### src/rtl/mxn_encoder_pkg.sv
// Shared types, constants and width helpers for the mxn encoder family.
package mxn_encoder_pkg;

  typedef enum logic {
    IDLE = 1'b0,
    BUSY = 1'b1
  } state_e;

  localparam int PRIO_LSB = 0;
  localparam int PRIO_MSB = 1;

  // Index width; never below one bit so narrow vectors still get a port.
  function automatic int IDX_W(input int dw);
    return (dw < 2) ? 1 : $clog2(dw);
  endfunction

  // Count width; must be able to hold dw itself (all-ones vector).
  function automatic int CNT_W(input int dw);
    return $clog2(dw + 1);
  endfunction

endpackage

### src/rtl/mxn_seq_encoder_if.sv
// Request/beat bus between a vector source, the sequential encoder and an
// index consumer.
interface mxn_seq_encoder_if #(
  parameter int DATA_WIDTH = 16
) ();
  import mxn_encoder_pkg::*;

  localparam int IW = IDX_W(DATA_WIDTH);
  localparam int CW = CNT_W(DATA_WIDTH);

  logic                  s_valid;
  logic                  s_ready;
  logic [DATA_WIDTH-1:0] s_data;
  logic                  m_valid;
  logic                  m_ready;
  logic [IW-1:0]         m_index;
  logic                  m_last;
  logic                  m_empty;
  logic [CW-1:0]         m_count;

  // Encoder side: takes vectors in, hands index beats out.
  modport slave (
    input  s_valid, s_data, m_ready,
    output s_ready, m_valid, m_index, m_last, m_empty, m_count
  );

  // Environment side: supplies vectors and consumes beats.
  modport master (
    output s_valid, s_data, m_ready,
    input  s_ready, m_valid, m_index, m_last, m_empty, m_count
  );

endinterface

### src/rtl/mxn_encoder.sv
// Combinational priority encoder: index of the lowest or highest set bit.
// index_out is 0 and valid_out is 0 for an all-zero input.
module mxn_encoder
  import mxn_encoder_pkg::*;
#(
  parameter int DATA_WIDTH    = 16,
  parameter int PRIORITY_TYPE = PRIO_LSB
) (
  input  logic [DATA_WIDTH-1:0]        data_in,
  output logic [IDX_W(DATA_WIDTH)-1:0] index_out,
  output logic                         valid_out
);

  localparam int IW = IDX_W(DATA_WIDTH);

  // Scan so that the winning bit is the last one assigned.
  always_comb begin
    index_out = '0;
    valid_out = |data_in;
    if (PRIORITY_TYPE == PRIO_MSB) begin
      for (int i = 0; i < DATA_WIDTH; i++) begin
        if (data_in[i]) index_out = IW'(i);
      end
    end else begin
      for (int i = DATA_WIDTH - 1; i >= 0; i--) begin
        if (data_in[i]) index_out = IW'(i);
      end
    end
  end

endmodule

### src/rtl/mxn_seq_encoder.sv
// Multi-hit encoder: captures a request vector and emits the index of each
// set bit, one beat per cycle, lowest- or highest-first. An all-zero vector
// still produces one beat flagged m_empty.
module mxn_seq_encoder
  import mxn_encoder_pkg::*;
#(
  parameter int DATA_WIDTH    = 16,
  parameter int PRIORITY_TYPE = PRIO_LSB
) (
  input  logic               clk,
  input  logic               rst,
  mxn_seq_encoder_if.slave   bus
);

  localparam int IW = IDX_W(DATA_WIDTH);
  localparam int CW = CNT_W(DATA_WIDTH);

  state_e                state_q, state_d;
  logic [DATA_WIDTH-1:0] pend_q, pend_d;
  logic [CW-1:0]         count_q, count_d;
  logic                  empty_q, empty_d;

  logic [IW-1:0]         enc_idx;
  logic                  enc_valid;
  logic                  busy;
  logic                  last_beat;
  logic                  s_ready;

  function automatic logic [CW-1:0] popcount(input logic [DATA_WIDTH-1:0] v);
    logic [CW-1:0] c;
    c = '0;
    for (int i = 0; i < DATA_WIDTH; i++) c = c + CW'(v[i]);
    return c;
  endfunction

  function automatic logic at_most_one(input logic [DATA_WIDTH-1:0] v);
    return (v & (v - DATA_WIDTH'(1))) == '0;
  endfunction

  mxn_encoder #(
    .DATA_WIDTH   (DATA_WIDTH),
    .PRIORITY_TYPE(PRIORITY_TYPE)
  ) u_enc (
    .data_in  (pend_q),
    .index_out(enc_idx),
    .valid_out(enc_valid)
  );

  assign busy      = (state_q == BUSY);
  assign last_beat = at_most_one(pend_q);

  // Next-state: capture on accept, retire one bit per transferred beat.
  // The last beat frees the slot in the same cycle so a waiting vector
  // is taken without a bubble.
  always_comb begin
    state_d = state_q;
    pend_d  = pend_q;
    count_d = count_q;
    empty_d = empty_q;
    s_ready = 1'b0;
    case (state_q)
      IDLE: begin
        s_ready = 1'b1;
        if (bus.s_valid) begin
          pend_d  = bus.s_data;
          count_d = popcount(bus.s_data);
          empty_d = (bus.s_data == '0);
          state_d = BUSY;
        end
      end
      BUSY: begin
        if (bus.m_ready) begin
          if (!last_beat) begin
            if (enc_valid) pend_d[enc_idx] = 1'b0;
          end else begin
            s_ready = 1'b1;
            pend_d  = '0;
            if (bus.s_valid) begin
              pend_d  = bus.s_data;
              count_d = popcount(bus.s_data);
              empty_d = (bus.s_data == '0);
            end else begin
              state_d = IDLE;
            end
          end
        end
      end
      default: state_d = IDLE;
    endcase
    // Refuse input while reset is asserted.
    if (rst) s_ready = 1'b0;
  end

  // State and captured-vector registers.
  always_ff @(posedge clk or posedge rst) begin
    if (rst) begin
      state_q <= IDLE;
      pend_q  <= '0;
      count_q <= '0;
      empty_q <= 1'b0;
    end else begin
      state_q <= state_d;
      pend_q  <= pend_d;
      count_q <= count_d;
      empty_q <= empty_d;
    end
  end

  // Outputs come only from registers (plus m_ready for s_ready).
  assign bus.s_ready = s_ready;
  assign bus.m_valid = busy;
  assign bus.m_index = enc_idx;
  assign bus.m_last  = busy & last_beat;
  assign bus.m_empty = empty_q;
  assign bus.m_count = count_q;

endmodule
### src/flat_wrapper.sv
// flat-port wrapper written by rule: the top's interface ports become plain ports
module mxn_seq_encoder_flat import mxn_encoder_pkg::*;
#(
  parameter int DATA_WIDTH    = 16,
  parameter int PRIORITY_TYPE = PRIO_LSB
)
  (clk, rst, bus_s_valid, bus_s_data, bus_m_ready, bus_s_ready, bus_m_valid, bus_m_index, bus_m_last, bus_m_empty, bus_m_count);
  mxn_seq_encoder_if #(.DATA_WIDTH(DATA_WIDTH)) bus_i ();
  input  logic clk;
  input  logic rst;
  input wire logic [$bits(bus_i.s_valid)-1:0] bus_s_valid;
  input wire logic [$bits(bus_i.s_data)-1:0] bus_s_data;
  input wire logic [$bits(bus_i.m_ready)-1:0] bus_m_ready;
  output wire logic [$bits(bus_i.s_ready)-1:0] bus_s_ready;
  output wire logic [$bits(bus_i.m_valid)-1:0] bus_m_valid;
  output wire logic [$bits(bus_i.m_index)-1:0] bus_m_index;
  output wire logic [$bits(bus_i.m_last)-1:0] bus_m_last;
  output wire logic [$bits(bus_i.m_empty)-1:0] bus_m_empty;
  output wire logic [$bits(bus_i.m_count)-1:0] bus_m_count;
  assign bus_i.s_valid = bus_s_valid;
  assign bus_i.s_data = bus_s_data;
  assign bus_i.m_ready = bus_m_ready;
  assign bus_s_ready = bus_i.s_ready;
  assign bus_m_valid = bus_i.m_valid;
  assign bus_m_index = bus_i.m_index;
  assign bus_m_last = bus_i.m_last;
  assign bus_m_empty = bus_i.m_empty;
  assign bus_m_count = bus_i.m_count;
  mxn_seq_encoder #(.DATA_WIDTH(DATA_WIDTH), .PRIORITY_TYPE(PRIORITY_TYPE)) u_core (.clk(clk), .rst(rst), .bus(bus_i));
endmodule
### config.mk
export PLATFORM = ihp-sg13g2
export DESIGN_NAME = mxn_seq_encoder_flat
export DESIGN_NICKNAME = d
export VERILOG_FILES = /design/src/rtl/mxn_encoder_pkg.sv /design/src/rtl/mxn_seq_encoder_if.sv /design/src/rtl/mxn_encoder.sv /design/src/rtl/mxn_seq_encoder.sv /design/src/flat_wrapper.sv
export SDC_FILE = /design/constraint.sdc
export NUM_CORES = 1
export LEC_CHECK = 0
export BUFFER_PORTS_ARGS = -buffer_cell sg13g2_buf_1
export CAP_MARGIN = 20
export CORE_ASPECT_RATIO = 0.9
export CORE_MARGIN = 20
export CORE_UTILIZATION = 43
export CTS_CLUSTER_DIAMETER = 120
export DETAILED_ROUTE_END_ITERATION = 8
export SYNTH_ARGS = -nofsm -noshare
export SYNTH_HDL_FRONTEND = slang
export SYNTH_SLANG_ARGS = --single-unit
### constraint.sdc
create_clock -name clk -period 4.3 [get_ports clk]
set_clock_uncertainty 0.2 [all_clocks]
set_input_delay 0.645 -clock clk [delete_from_list [all_inputs] [get_ports clk]]
set_output_delay 0.645 -clock clk [all_outputs]
set_load 0.01 [all_outputs]
=== After elaboration in Yosys (flattened, before gate mapping) ===
Cells that the tools add are included.

* Output and inout bits: 13
* Register bits: 23
* Input bits: 20

* Reductions and logical operators: 6
* Mux-type cells: 40
* $add $sub $neg: 16
* Bitwise gates (word level): 5
* Eq/ne operators: 4
* $lt $le $gt $ge: 2

{| class="wikitable"
|+ Operator list
! kind !! count
|-
| 2-to-1 mux 16 bit || 5
|-
| adder 5 x 1 -> 5 bit || 14
|-
| 2-to-1 mux 4 bit || 16
|-
| bitwise AND 16 bit || 2
|-
| zero test 16 bit || 2
|-
| one-hot mux 16 bit (2 select lines) || 1
|-
| NOT 16 bit || 1
|-
| OR reduction 16 bit || 1
|-
| subtractor 16 x 1 -> 16 bit (second input constant) || 1
|-
| 2-to-1 mux 5 bit || 3
|-
| 2-to-1 mux 1 bit || 10
|-
| one-hot mux 5 bit (2 select lines) || 1
|-
| inequality test 2 bit (second input constant) || 3
|-
| one-hot mux 1 bit (2 select lines) || 3
|-
| < comparator 4 x 5 -> 1 bit (second input constant) || 1
|-
| demux 1 bit (select 4 bit) || 1
|-
| >= comparator 4 x 1 -> 1 bit (second input constant) || 1
|-
| inequality test 3 bit (second input constant) || 1
|-
| AND reduction 3 bit || 1
|-
| adder 1 x 1 -> 2 bit || 1
|-
| AND reduction 2 bit || 1
|-
| bitwise AND 1 bit || 1
|-
| logical AND 1 bit || 1
|-
| NOT 1 bit || 1
|}

=== Depth between registers and ports, before layout ===
Gate-level depths: netlist of run 1.

* Depth after elaboration: 26
* Gate-level depth with buffers: 13

=== Modules after synthesis ===
From an unflattened synthesis of run 1, not the netlist that was laid out.

* Cells, all modules: 302
* Area, all modules: 3755.8 um^2

{| class="wikitable"
|+ By module, submodules not included
! module !! seq. area each (um^2) !! area an instance (um^2) !! instances !! cells each
|-
| mxn_seq_encoder || 1126.7 || 3412.9 || 1 || 267
|-
| mxn_encoder || 0.0 || 342.9 || 1 || 35
|}

=== Worst setup path before layout of run 1 ===
OpenSTA, ideal clock, no wires.

* Kind: input to register
* From: in bus_s_data[2]
* To: reg u_core.count_q[3] (netlist: u_core.bus.m_count[3])
* Data arrival time: 2264 ps
* Setup slack: 1709 ps
* Cell stages on the path: 12
* Required time: 3973 ps
* Setup time: 127 ps
* Path through: xor2_1 -> xnor2_1 -> buf_2 -> o21ai_1 -> and4_1 -> and3_1 -> o21ai_1 -> a221oi_1 -> xnor2_1 -> nor4_2 -> mux2_1 -> o21ai_1

* Word-level cells in the longest chain between the ends: 18

{| class="wikitable"
|+ RTL lines
! element !! RTL line !! source
|-
| start: declaration || flat_wrapper.sv:12 || <nowiki>input wire logic [$bits(bus_i.s_data)-1:0] bus_s_data;</nowiki>
|-
| adder 5 x 1 -> 5 bit (*) (14 in series) || mxn_seq_encoder.sv:32 || <nowiki>for (int i = 0; i < DATA_WIDTH; i++) c = c + CW'(v[i]);</nowiki>
|-
| 2-to-1 mux 5 bit (*) || mxn_seq_encoder.sv:64, mxn_seq_encoder.sv:78 ||
|-
| 2-to-1 mux 5 bit || mxn_seq_encoder.sv:73 || <nowiki>if (!last_beat) begin</nowiki>
|-
| 2-to-1 mux 5 bit || mxn_seq_encoder.sv:72 || <nowiki>if (bus.m_ready) begin</nowiki>
|-
| one-hot mux 5 bit (2 select lines) (*) || mxn_seq_encoder.sv:61 || <nowiki>case (state_q)</nowiki>
|-
| end signal: assignment || mxn_seq_encoder.sv:104 || <nowiki>count_q <= count_d;</nowiki>
|-
| end: declaration || mxn_seq_encoder.sv:20 || <nowiki>logic [CW-1:0] count_q, count_d;</nowiki>
|}

Every way passes the cells marked *; elsewhere a longest branch is shown, timed or not. The select of a mux whose other input is x is not followed.
A chain may end at the register's enable or synchronous reset.

=== Final worst setup path of run 1 ===
Same ends and word-level chain as after synthesis.

==> impl_metrics.xml, run 1 <==
<?xml version="1.0" encoding="UTF-8"?>
<metrics>
  <group name="finish">
    <metric name="final-instance-count-excl-fill" unit="">336</metric>
    <metric name="ff_latch_area" unit="sq um">1127</metric>
    <metric name="layout.cell_area.non_filler" unit="sq um">4026</metric>
    <metric name="area_used_by_multi_input_combinational_logic" unit="sq um">2324</metric>
    <metric name="utilization" unit="%">49.20</metric>
    <metric name="most-common-layout-cells" unit="">sg13g2_buf_1, sg13g2_o21ai_1, sg13g2_inv_1, sg13g2_nor2_1, sg13g2_dfrbpq_1</metric>
    <metric name="final_net_count" unit="">357</metric>
    <metric name="final_common_cell" unit="">sg13g2_buf_1</metric>
    <metric name="flow.area_growth_from_synthesis" unit="%">6.427</metric>
    <metric name="n_antenna_cell" unit="">0</metric>
    <metric name="fillerInstances" unit="">506</metric>
    <metric name="drive_above_1_share" unit="%">2.679</metric>
  </group>
  <group name="setup_path">
    <metric name="cp_data_required_time" unit="ns">4.17</metric>
    <metric name="worst-endpoint-arrival" unit="ns">2.84</metric>
    <metric name="timing.setup.critical_path_class" unit="">input port to flip-flop</metric>
    <metric name="path_common_cell" unit="">sg13g2_xnor2_1</metric>
    <metric name="crit_family" unit="">XOR/XNOR gates</metric>
    <metric name="sort_of_element_at_the_end_of_the_critical_path" unit="">flip-flop</metric>
    <metric name="worstSetupStartpointType" unit="">input port</metric>
    <metric name="slowest_library_cell_on_the_worst_path" unit="">sg13g2_buf_1</metric>
    <metric name="critPathMaxStageDelay" unit="ns">0.20</metric>
    <metric name="path_cells" unit="">buf_1 &gt; xor2_1 &gt; xnor2_1 &gt; buf_1 &gt; xnor2_1 &gt; and2_2 &gt; a221oi_1 &gt; and4_1 &gt; xnor2_1 &gt; a221oi_1 &gt; nor4_2 &gt; mux2_1 &gt; o21ai_1</metric>
    <metric name="critical_path.max_fanout" unit="">8</metric>
    <metric name="cp.buffers_inverters" unit="">2</metric>
  </group>
  <group name="clocking">
    <metric name="htreeDepth" unit="">2</metric>
    <metric name="post_cts.resized_instances" unit="">0</metric>
    <metric name="cts_tree" unit="">built</metric>
    <metric name="clk_pin_slew" unit="ns">0.05</metric>
    <metric name="cts.sink_count" unit="">23</metric>
    <metric name="number_of_buffers_added_for_setup_after_cts" unit="">0</metric>
    <metric name="ctsLongestPathBuffers" unit="">2</metric>
    <metric name="worst_skew_pair.late_latency" unit="ns">0.19</metric>
    <metric name="cts-buffers-inserted" unit="">5</metric>
    <metric name="cts_hold_buf" unit="">0</metric>
    <metric name="clk_root_buffer_cell" unit="">sg13g2_buf_4</metric>
  </group>
  <group name="die">
    <metric name="io-pin-count" unit="">33</metric>
    <metric name="dieWidth" unit="um">138.9</metric>
    <metric name="tapCellCount" unit="">0</metric>
    <metric name="floorplan.die_area" unit="sq um">17910</metric>
    <metric name="placeableCoreArea" unit="sq um">8183</metric>
    <metric name="initial_core_util" unit="%">46.23</metric>
    <metric name="die_h" unit="um">129.0</metric>
    <metric name="floorplan.rows" unit="">22</metric>
  </group>
  <group name="synth">
    <metric name="synth_sequential_area_ratio" unit="%">29.79</metric>
    <metric name="synth.net_count" unit="">318</metric>
    <metric name="yosys.cell_types.count" unit="">31</metric>
    <metric name="synth.ff_latch_count" unit="">23</metric>
    <metric name="syn_area_per_cell" unit="sq um">12.69</metric>
    <metric name="post_synth_instance_area" unit="sq um">3783</metric>
    <metric name="syn-instance-count" unit="">298</metric>
    <metric name="synth-warning-count" unit="">1</metric>
    <metric name="dominantRegCellSynth" unit="">sg13g2_dfrbpq_1</metric>
  </group>
  <group name="routing">
    <metric name="drc_violations" unit="">0</metric>
    <metric name="metal4WireLength" unit="um">174</metric>
    <metric name="routedWlPerCell" unit="um">23.54</metric>
    <metric name="detail_route.first_pass.iterations" unit="">4</metric>
    <metric name="via_total_after_detailed_routing" unit="">2169</metric>
    <metric name="drt_first_iter_violations" unit="">146</metric>
    <metric name="detail_route.vias_per_cell" unit="">6.455</metric>
    <metric name="final_antenna_net_count" unit="">0</metric>
    <metric name="wl" unit="um">7910</metric>
    <metric name="wl_metal3" unit="um">3661</metric>
    <metric name="wl_metal2" unit="um">4074</metric>
  </group>
  <group name="timing">
    <metric name="hold_vio_cnt_final" unit="">0</metric>
    <metric name="maxSlewViolCount" unit="">0</metric>
    <metric name="finalCritPeriodShare" unit="%">69.12</metric>
    <metric name="setup_tns" unit="ns">0</metric>
    <metric name="pins_over_their_fanout_limit" unit="">0</metric>
    <metric name="achievable-frequency" unit="GHz">0.3364</metric>
    <metric name="setup_repair_after_global_routing_missed_its_margin" unit="">false</metric>
    <metric name="timing.final.setup_violations" unit="">0</metric>
    <metric name="layout_min_cycle_time" unit="ns">2.972</metric>
    <metric name="worst_slew_pin_slew" unit="ns">0.3547</metric>
    <metric name="fin_hold_ws" unit="ns">0.09837</metric>
    <metric name="max_slew_margin" unit="%">85.85</metric>
  </group>
  <group name="power">
    <metric name="p_per_area" unit="nW/um^2">284.9</metric>
    <metric name="irDropWorstVdd" unit="mV">2.682</metric>
    <metric name="cellLeakagePower" unit="uW">0.2739</metric>
  </group>
  <group name="placement">
    <metric name="place_congestion" unit="">0.4690</metric>
    <metric name="placement.cell_area" unit="sq um">3948</metric>
    <metric name="dpl.hpwl" unit="um">6538</metric>
    <metric name="placed_instances" unit="">330</metric>
    <metric name="io_buffers" unit="">32</metric>
  </group>
  <group name="grt">
    <metric name="antenna_found_initial" unit="">0</metric>
    <metric name="remaining_overflow_grt" unit="">0</metric>
    <metric name="wire_length_of_the_first_global_routing_pass" unit="um">12830</metric>
    <metric name="grt_pass1_vias" unit="">2120</metric>
    <metric name="grt_max_degree" unit="">9</metric>
    <metric name="grt_util_all_layers" unit="%">6.177</metric>
  </group>
  <group name="run_status">
    <metric name="status" unit="">finished clean</metric>
  </group>
  <group name="worst_hold_path">
    <metric name="worst_hold_class" unit="">flip-flop to flip-flop</metric>
  </group>
  <group name="job">
    <metric name="cap_viol_max_count" unit="">0</metric>
  </group>
</metrics>
[cell usage after synthesis (9+ instances only)]
cell type / n / area share (%)
sg13g2_o21ai_1: 38 / 9.1
sg13g2_nor3_1: 9 / 2.2
sg13g2_a22oi_1: 18 / 5.2
sg13g2_nand2_1: 18 / 3.5
sg13g2_nand2b_1: 10 / 2.4
sg13g2_inv_1: 30 / 4.3
sg13g2_a21oi_1: 20 / 4.8
sg13g2_and2_1: 10 / 2.4
sg13g2_xnor2_1: 16 / 6.1
sg13g2_nor2_1: 30 / 5.8
sg13g2_dfrbpq_1: 23 / 30
sg13g2_a21o_1: 9 / 3.0
[worst register-to-register path: stages (launching register included)]
cell	delay, ns
sg13g2_dfrbpq_1	0.23
sg13g2_or4_1	0.30
sg13g2_nor4_2	0.22
sg13g2_nand3b_1	0.19
sg13g2_o21ai_1	0.17
sg13g2_nand3_1	0.11
sg13g2_a221oi_1	0.11
sg13g2_o21ai_1	0.13
sg13g2_o21ai_1	0.23
sg13g2_and2_1	0.23
sg13g2_buf_1	0.16
sg13g2_buf_1	0.19
sg13g2_a22oi_1	0.11
sg13g2_inv_1	0.04
[registers in the layout (all words and copies together), names as in the netlist]
| signal | count |
|---|---|
| u_core.bus.m_valid | 1 |
| u_core.pend_q | 16 |
| u_core.bus.m_count | 5 |
| u_core.bus.m_empty | 1 |
[power breakdown]
part           switching, uW  internal (uW)  total, uW
logic                    353            246        599
clock network           45.1           43.6       88.9
registers               54.5            405        459
[routing by layer]
metal   part of all wire (%)  up-vias  global-route usage, %
Metal1                     -     1130                      -
Metal2                    52      991                  15.28
Metal3                    46       48                  10.15
Metal4                   2.2        0                      0
Metal5                     0        -                      0
[kinds of logic (layout without fill, tap and decap cells)]
family                    count (synthesis)  in the layout  share of synthesized area (%)
muxes                                     3              3                          1.439
xor gates and xnor gates                 19             19                          7.291
DFF                                      23             23                          29.79
buffers and inverters                    44             82                          8.779
and+or+nand+nor                         120            120                          29.07
AOI/OAI and AO/OA                        89             89                          23.63
[final timing paths]
check / slack [ns] / to / start / cells past startpoint
max: 1.33 / u_core.bus.m_count[3]$_DFFE_PP0P_ / bus_s_data[2] / 13
max in group asynchronous: 2.86 / u_core.bus.m_valid$_DFF_PP0_ / rst / 4
min reg2reg: 0.1 / u_core.bus.m_count[3]$_DFFE_PP0P_ / u_core.bus.m_count[3]$_DFFE_PP0P_ / 2
max reg2reg: 1.56 / u_core.pend_q[4]$_DFFE_PP0P_ / u_core.pend_q[0]$_DFFE_PP0P_ / 13
min: 0.1 / u_core.bus.m_count[3]$_DFFE_PP0P_ / u_core.bus.m_count[3]$_DFFE_PP0P_ / 2
min in group asynchronous: 0.54 / u_core.pend_q[15]$_DFFE_PP0P_ / rst / 2
[final cells by class]
cell class	count	area share (%)
Multi-Input combinational cell	231	57.73
Sequential cell	23	27.99
Timing Repair Buffer	46	8.292
Inverter	30	4.056
Clock buffer	5	1.803
Clock inverter	1	0.1352
[stage by stage]
stage	worst slack (ns)	total power, uW
2_1_floorplan	1.709	906.7
3_3_place_gp	1.276	1057
3_5_place_dp	1.153	1064
4_1_cts	1.357	1155
5_1_grt	1.149	1249
6_report	1.328	1147
Note: power is estimated with default switching activity, not from simulation.
==> run 2: changes to the inputs <==
==> constraint.sdc (replaced) <==
create_clock -name clk -period 2.5 [get_ports clk]
set_clock_uncertainty 0.2 [all_clocks]
set_input_delay 0.375 -clock clk [delete_from_list [all_inputs] [get_ports clk]]
set_output_delay 0.375 -clock clk [all_outputs]
set_load 0.01 [all_outputs]
==> run 2 against run 1 <==
Net effect: non-clock buffer count grew 42; wire length grew 6.1%; global-route usage grew 0.31 points; die area is the same; clock power grew 75%.
==> impl_metrics.xml, run 2 (synthesis gave the netlist of run 1 again) <==
<?xml version="1.0" encoding="UTF-8"?>
<metrics>
  <group name="routing">
    <metric name="wl" unit="um">8389</metric>
    <metric name="final_antenna_net_count" unit="">0</metric>
    <metric name="drt_first_iter_violations" unit="">131</metric>
    <metric name="detail_route.first_pass.iterations" unit="">4</metric>
    <metric name="metal4WireLength" unit="um">342</metric>
    <metric name="drc_violations" unit="">0</metric>
    <metric name="via_total_after_detailed_routing" unit="">2309</metric>
    <metric name="wl_metal2" unit="um">4398</metric>
    <metric name="detail_route.vias_per_cell" unit="">6.108</metric>
    <metric name="routedWlPerCell" unit="um">22.19</metric>
    <metric name="wl_metal3" unit="um">3648</metric>
  </group>
  <group name="placement">
    <metric name="place_congestion" unit="">0.4685</metric>
    <metric name="placement.cell_area" unit="sq um">4220</metric>
    <metric name="dpl.hpwl" unit="um">6730</metric>
    <metric name="placed_instances" unit="">362</metric>
    <metric name="io_buffers" unit="">32</metric>
  </group>
  <group name="setup_path">
    <metric name="worst-endpoint-arrival" unit="ns">1.82</metric>
    <metric name="timing.setup.critical_path_class" unit="">flip-flop to output port</metric>
    <metric name="sort_of_element_at_the_end_of_the_critical_path" unit="">output port</metric>
    <metric name="r2r_end" unit="">u_core.pend_q[9]$_DFFE_PP0P_</metric>
    <metric name="r2r_slack" unit="ns">0.17</metric>
    <metric name="worstRegToRegCells" unit="">14</metric>
    <metric name="crit_start" unit="">u_core.pend_q[1]$_DFFE_PP0P_</metric>
    <metric name="cp_data_required_time" unit="ns">1.92</metric>
    <metric name="critical_path.max_fanout" unit="">5</metric>
    <metric name="worstSetupStartpointType" unit="">flip-flop</metric>
    <metric name="worstReg2RegStart" unit="">u_core.pend_q[1]$_DFFE_PP0P_</metric>
  </group>
  <group name="timing">
    <metric name="layout_min_cycle_time" unit="ns">2.396</metric>
    <metric name="timing.final.setup_violations" unit="">0</metric>
    <metric name="worst_slew_pin_slew" unit="ns">0.2610</metric>
    <metric name="maxSlewViolCount" unit="">0</metric>
    <metric name="max_slew_margin" unit="%">89.59</metric>
    <metric name="hold_vio_cnt_final" unit="">0</metric>
    <metric name="fin_hold_ws" unit="ns">0.1031</metric>
    <metric name="pins_over_their_fanout_limit" unit="">0</metric>
    <metric name="setup_repair_after_global_routing_missed_its_margin" unit="">true</metric>
    <metric name="achievable-frequency" unit="GHz">0.4173</metric>
    <metric name="finalCritPeriodShare" unit="%">95.86</metric>
  </group>
  <group name="finish">
    <metric name="final_common_cell" unit="">sg13g2_buf_1</metric>
    <metric name="ff_latch_area" unit="sq um">1132</metric>
    <metric name="area_used_by_multi_input_combinational_logic" unit="sq um">2330</metric>
    <metric name="fillerInstances" unit="">515</metric>
    <metric name="layout.cell_area.non_filler" unit="sq um">4387</metric>
    <metric name="largest_register_ffs" unit="">16</metric>
    <metric name="final-instance-count-excl-fill" unit="">378</metric>
    <metric name="n_antenna_cell" unit="">0</metric>
    <metric name="most-common-layout-cells" unit="">sg13g2_buf_1, sg13g2_o21ai_1, sg13g2_inv_1, sg13g2_nor2_1</metric>
    <metric name="largest_register_by_flop_count" unit="">u_core.pend_q</metric>
    <metric name="flow.area_growth_from_synthesis" unit="%">15.97</metric>
    <metric name="drive_above_1_share" unit="%">5.820</metric>
    <metric name="final_net_count" unit="">399</metric>
  </group>
  <group name="power">
    <metric name="p_total" unit="uW">2147</metric>
    <metric name="irDropWorstVdd" unit="mV">5.685</metric>
    <metric name="p_per_area" unit="nW/um^2">489.3</metric>
    <metric name="cellLeakagePower" unit="uW">0.2492</metric>
  </group>
  <group name="die">
    <metric name="floorplan.rows" unit="">22</metric>
    <metric name="dieWidth" unit="um">138.9</metric>
    <metric name="die_h" unit="um">129.0</metric>
    <metric name="placeableCoreArea" unit="sq um">8183</metric>
    <metric name="tapCellCount" unit="">0</metric>
    <metric name="initial_core_util" unit="%">46.23</metric>
    <metric name="floorplan.die_area" unit="sq um">17910</metric>
    <metric name="io-pin-count" unit="">33</metric>
  </group>
  <group name="worst_hold_path">
    <metric name="holdPathStages" unit="">2</metric>
    <metric name="worst_hold_class" unit="">flip-flop to flip-flop</metric>
    <metric name="min_delay_worst_endpoint" unit="">u_core.bus.m_empty$_DFFE_PP0P_</metric>
    <metric name="min-delay-start" unit="">u_core.bus.m_empty$_DFFE_PP0P_</metric>
  </group>
  <group name="clocking">
    <metric name="clk_pin_slew" unit="ns">0.04</metric>
    <metric name="worst_skew_pair.late_latency" unit="ns">0.19</metric>
    <metric name="cts_tree" unit="">built</metric>
    <metric name="htreeDepth" unit="">2</metric>
    <metric name="cts-buffers-inserted" unit="">5</metric>
    <metric name="cts.sink_count" unit="">23</metric>
    <metric name="ctsLongestPathBuffers" unit="">2</metric>
    <metric name="clk_root_buffer_cell" unit="">sg13g2_buf_4</metric>
  </group>
  <group name="grt">
    <metric name="grt_pass1_vias" unit="">2287</metric>
    <metric name="wire_length_of_the_first_global_routing_pass" unit="um">13410</metric>
    <metric name="remaining_overflow_grt" unit="">0</metric>
    <metric name="antenna_found_initial" unit="">0</metric>
    <metric name="grt_max_degree" unit="">9</metric>
    <metric name="grt_util_all_layers" unit="%">6.484</metric>
  </group>
  <group name="job">
    <metric name="cap_viol_max_count" unit="">0</metric>
  </group>
  <group name="run_status">
    <metric name="status" unit="">finished clean</metric>
  </group>
</metrics>
## run 2: changes by cell type in the layout (fill, tap and decap cells not counted)
cell,before,now
sg13g2_buf_8,0,2
sg13g2_dfrbpq_2,0,3
sg13g2_buf_2,0,7
sg13g2_nand2b_2,0,1
sg13g2_dfrbpq_1,23,20
sg13g2_nand2b_1,10,9
sg13g2_buf_1,46,79
## run 2: cell type report
class,count,share of cell area [%]
inverters,30,3.722
clock inverters,1,0.1241
flip-flops and latches,23,25.81
repair buffers,88,15.59
clock buffers,5,1.654
multi-input cells,231,53.10
## run 2: what timing repair did
action,4_1_cts,5_1_grt
setup endpoints to repair,1,20
resized for setup,0,7
setup buffers,2,8
hold buffers,0,0
pin swaps,2,10
## run 2: metal layers
layer / GRT usage, % / part of all wire (%)
Metal3: 10.11 / 43
Metal2: 16.58 / 52
Metal4: 0.2164 / 4.1
Metal5: 0 / 0
## run 2: how the worst max path moves through the flow
| stage | end | slack [ns] |
|---|---|---|
| floorplan | u_core.bus.m_count[3]$_DFFE_PP0P_ | 0.18 |
| global placement | u_core.bus.m_count[3]$_DFFE_PP0P_ | -0.02 |
| detailed placement | u_core.bus.m_count[3]$_DFFE_PP0P_ | -0.06 |
| CTS | bus_s_ready | 0.0002 |
| global route | bus_s_ready | -0.01 |
| finish | bus_s_ready | 0.10 |
## run 2: metrics by stage
stage	setup TNS (ns)	utilization [%]	setup slack (ns)
5_1_grt	-0.01472	53.61	-0.01472
3_3_place_gp	-0.02257	51.57	-0.02257
3_5_place_dp	-0.05901	51.57	-0.05872
6_report	0	53.61	0.1036
4_1_cts	0	52.71	0.0001625
2_1_floorplan	0	-	0.1790
## run 2: critical path, stage by stage (launching register included)
cell and delay (ns):
sg13g2_dfrbpq_2 0.20, sg13g2_or4_1 0.22, sg13g2_nor4_2 0.15, sg13g2_nand3b_1 0.15, sg13g2_buf_2 0.11, sg13g2_a21o_1 0.13, sg13g2_a221oi_1 0.18, sg13g2_o21ai_1 0.13
sg13g2_o21ai_1 0.16, sg13g2_and2_1 0.12, sg13g2_buf_2 0.08
## run 2: power by group
part           internal, uW  total [uW]  switching, uW
combinational           537        1210            676
sequential              699         777           78.7
clock                  75.0         156           80.4
total                  1310        2150            835
==> run 3: changes to the inputs <==
==> constraint.sdc (replaced) <==
create_clock -name clk -period 2.18 [get_ports clk]
set_clock_uncertainty 0.2 [all_clocks]
set_input_delay 0.327 -clock clk [delete_from_list [all_inputs] [get_ports clk]]
set_output_delay 0.327 -clock clk [all_outputs]
set_load 0.01 [all_outputs]
==> run 3 against run 2 <==
Net effect: register-to-register slack worse by 0.25 ns; clock power increased by 13%; the run now ends with setup timing unresolved; die area did not move; critical path type unchanged; highest routed layer unchanged; power grew 32%; sequential share of layout area is 3.1 points lower.
==> impl_metrics.xml, run 3 (synthesis gave the netlist of run 1 again) <==
<?xml version="1.0" encoding="UTF-8"?>
<metrics>
  <group name="die">
    <metric name="floorplan.die_area" unit="sq um">17910</metric>
    <metric name="initial_core_util" unit="%">46.23</metric>
    <metric name="io-pin-count" unit="">33</metric>
    <metric name="die_h" unit="um">129.0</metric>
    <metric name="tapCellCount" unit="">0</metric>
    <metric name="floorplan.rows" unit="">22</metric>
    <metric name="dieWidth" unit="um">138.9</metric>
    <metric name="placeableCoreArea" unit="sq um">8183</metric>
  </group>
  <group name="worst_hold_path">
    <metric name="min-delay-start" unit="">u_core.bus.m_empty$_DFFE_PP0P_</metric>
    <metric name="min_delay_worst_endpoint" unit="">u_core.bus.m_empty$_DFFE_PP0P_</metric>
    <metric name="worst_hold_class" unit="">flip-flop to flip-flop</metric>
    <metric name="holdPathStages" unit="">2</metric>
  </group>
  <group name="clocking">
    <metric name="cts_hold_buf" unit="">0</metric>
    <metric name="cts_tree" unit="">built</metric>
    <metric name="htreeDepth" unit="">2</metric>
    <metric name="cts.sink_count" unit="">23</metric>
    <metric name="ctsLongestPathBuffers" unit="">2</metric>
    <metric name="worst_skew_pair.late_latency" unit="ns">0.19</metric>
    <metric name="clk_pin_slew" unit="ns">0.04</metric>
    <metric name="cts-buffers-inserted" unit="">5</metric>
    <metric name="clk_root_buffer_cell" unit="">sg13g2_buf_4</metric>
  </group>
  <group name="setup_path">
    <metric name="critPathMaxStageDelay" unit="ns">0.23</metric>
    <metric name="crit_family" unit="">simple AND/OR/NAND/NOR gates</metric>
    <metric name="worst-endpoint-arrival" unit="ns">1.75</metric>
    <metric name="cp_data_required_time" unit="ns">1.65</metric>
    <metric name="worstReg2RegStart" unit="">u_core.pend_q[3]$_DFFE_PP0P_</metric>
    <metric name="sort_of_element_at_the_end_of_the_critical_path" unit="">output port</metric>
    <metric name="critical_path.max_fanout" unit="">3</metric>
    <metric name="worstSetupStartpointType" unit="">flip-flop</metric>
    <metric name="timing.setup.critical_path_class" unit="">flip-flop to output port</metric>
    <metric name="r2r_slack" unit="ns">-0.08</metric>
    <metric name="cp_num_cells" unit="">10</metric>
    <metric name="worstRegToRegCells" unit="">15</metric>
    <metric name="cp.buffers_inverters" unit="">1</metric>
    <metric name="r2r_end" unit="">u_core.pend_q[9]$_DFFE_PP0P_</metric>
    <metric name="slowest_library_cell_on_the_worst_path" unit="">sg13g2_or4_1</metric>
    <metric name="path_common_cell" unit="">sg13g2_o21ai_1</metric>
    <metric name="path_cells" unit="">or4_1 &gt; nor4_2 &gt; nand3b_1 &gt; o21ai_1 &gt; nand3_1 &gt; a221oi_1 &gt; o21ai_1 &gt; o21ai_1 &gt; and2_1 &gt; buf_2</metric>
  </group>
  <group name="power">
    <metric name="cellLeakagePower" unit="uW">0.2224</metric>
    <metric name="share_comb_of_total_power" unit="%">63.0</metric>
    <metric name="share_clk_of_total_power" unit="%">6.3</metric>
    <metric name="p_per_area" unit="nW/um^2">569.8</metric>
    <metric name="switching_power_as_a_share_of_total_power" unit="%">38.51</metric>
    <metric name="power.share.sequential" unit="%">30.7</metric>
    <metric name="irDropWorstVdd" unit="mV">3.466</metric>
    <metric name="power_switching" unit="uW">1088</metric>
    <metric name="cellInternalPower" unit="uW">1738</metric>
    <metric name="p_total" unit="uW">2826</metric>
  </group>
  <group name="finish">
    <metric name="final_net_count" unit="">453</metric>
    <metric name="most-common-layout-cells" unit="">sg13g2_buf_1, sg13g2_o21ai_1, sg13g2_inv_1, sg13g2_nor2_1, sg13g2_dfrbpq_1</metric>
    <metric name="area_used_by_multi_input_combinational_logic" unit="sq um">2366</metric>
    <metric name="drive_above_1_share" unit="%">8.102</metric>
    <metric name="largest_register_ffs" unit="">16</metric>
    <metric name="flow.area_growth_from_synthesis" unit="%">31.13</metric>
    <metric name="n_antenna_cell" unit="">0</metric>
    <metric name="largest_register_by_flop_count" unit="">u_core.pend_q</metric>
    <metric name="final_common_cell" unit="">sg13g2_buf_1</metric>
    <metric name="ff_latch_area" unit="sq um">1127</metric>
    <metric name="fillerInstances" unit="">491</metric>
  </group>
  <group name="placement">
    <metric name="io_buffers" unit="">32</metric>
    <metric name="dpl.hpwl" unit="um">6986</metric>
    <metric name="place_congestion" unit="">0.4837</metric>
  </group>
  <group name="grt">
    <metric name="remaining_overflow_grt" unit="">0</metric>
    <metric name="antenna_found_initial" unit="">0</metric>
    <metric name="grt_max_degree" unit="">9</metric>
    <metric name="wire_length_of_the_first_global_routing_pass" unit="um">14600</metric>
    <metric name="grt_util_all_layers" unit="%">6.974</metric>
    <metric name="grt_pass1_vias" unit="">2513</metric>
  </group>
  <group name="routing">
    <metric name="via_total_after_detailed_routing" unit="">2529</metric>
    <metric name="wl" unit="um">9069</metric>
    <metric name="drt_first_iter_violations" unit="">193</metric>
    <metric name="detail_route.vias_per_cell" unit="">5.854</metric>
    <metric name="detail_route.first_pass.iterations" unit="">4</metric>
    <metric name="drc_violations" unit="">0</metric>
    <metric name="routedWlPerCell" unit="um">20.99</metric>
    <metric name="final_antenna_net_count" unit="">0</metric>
  </group>
  <group name="timing">
    <metric name="pins_over_their_fanout_limit" unit="">0</metric>
    <metric name="fin_hold_ws" unit="ns">0.1017</metric>
    <metric name="achievable-frequency" unit="GHz">0.4396</metric>
    <metric name="layout_min_cycle_time" unit="ns">2.275</metric>
    <metric name="timing.final.setup_violations" unit="">21</metric>
    <metric name="finalCritPeriodShare" unit="%">104.3</metric>
    <metric name="worst_slew_pin_slew" unit="ns">0.3649</metric>
    <metric name="maxSlewViolCount" unit="">0</metric>
    <metric name="setup_repair_after_global_routing_missed_its_margin" unit="">true</metric>
    <metric name="hold_vio_cnt_final" unit="">0</metric>
    <metric name="max_slew_margin" unit="%">85.45</metric>
    <metric name="setup_ws" unit="ns">-0.09456</metric>
  </group>
  <group name="run_status">
    <metric name="failed_checks" unit="">setup timing</metric>
    <metric name="status" unit="">complete, but fails checks</metric>
  </group>
  <group name="job">
    <metric name="cap_viol_max_count" unit="">0</metric>
  </group>
</metrics>
[run 3: cell count changes in the layout (fill, tap and decap cells not counted), sizes merged]
cell  change
buf      +54
[run 3: through the flow]
| step | area [sq um] | instances | utilization [%] | TNS (ns) | setup WS (ns) |
|---|---|---|---|---|---|
| after CTS | 4772 | 427 | 58.31 | -0.06579 | -0.06579 |
| final | 4961 | 432 | 60.62 | -1.221 | -0.09456 |
| after floorplan | 3783 | 298 | - | -0.06527 | -0.06527 |
| after detailed placement | 4414 | 391 | 53.95 | -0.7556 | -0.2315 |
| after global placement | 4414 | 391 | 53.95 | -0.5047 | -0.1722 |
| after global routing | 4961 | 432 | 60.62 | -4.581 | -0.2375 |
[run 3: worst max path at each step]
stage                                            start                                 to  slack (ns)
after floorplan                          bus_s_data[8]  u_core.bus.m_count[3]$_DFFE_PP0P_       -0.07
after global placement                   bus_s_data[2]  u_core.bus.m_count[3]$_DFFE_PP0P_       -0.17
after detailed placement                 bus_s_data[2]  u_core.bus.m_count[3]$_DFFE_PP0P_       -0.23
after CTS                 u_core.pend_q[3]$_DFFE_PP0P_                        bus_s_ready       -0.07
after global routing      u_core.pend_q[3]$_DFFE_PP0P_                        bus_s_ready       -0.24
final                     u_core.pend_q[3]$_DFFE_PP0P_                        bus_s_ready       -0.09
[run 3: worst min-delay path: stages (launching register included)]
cell	delay, ns
sg13g2_dfrbpq_1	0.18
sg13g2_inv_1	0.03
sg13g2_o21ai_1	0.05
[run 3: power groups by stage]
stage | clock network (uW) | registers, uW | logic [uW]
finish | 177 | 869 | 1780
global route | 194 | 882 | 1960
CTS | 180 | 867 | 1620
detailed placement | 0 | 874 | 1390
global placement | 0 | 871 | 1370
floorplan | 0 | 888 | 900
[run 3: layout make-up]
type                       count  area share, %
clock inverter                 1         0.1097
clock buffer                   5          1.463
sequential                    23          22.71
inverter                      30          3.292
multi-input combinational    231          47.70
timing repair buffer         142          24.73
[run 3: routing by layer]
| layer | vias up | share of wire [%] | routed length [um] | global-route usage (%) |
|---|---|---|---|---|
| Metal1 | 1337 | - | - | - |
| Metal2 | 1100 | 54 | 4904 | 18.85 |
| Metal3 | 92 | 41 | 3711 | 10.31 |
| Metal4 | 0 | 5.0 | 452 | 0 |
| Metal5 | - | 0 | 0 | 0 |
[run 3: what timing repair did]
item,in CTS,in global routing
setup endpoints to repair,16,23
setup buffers,32,10
pin swaps,15,16
gates resized for setup,11,16
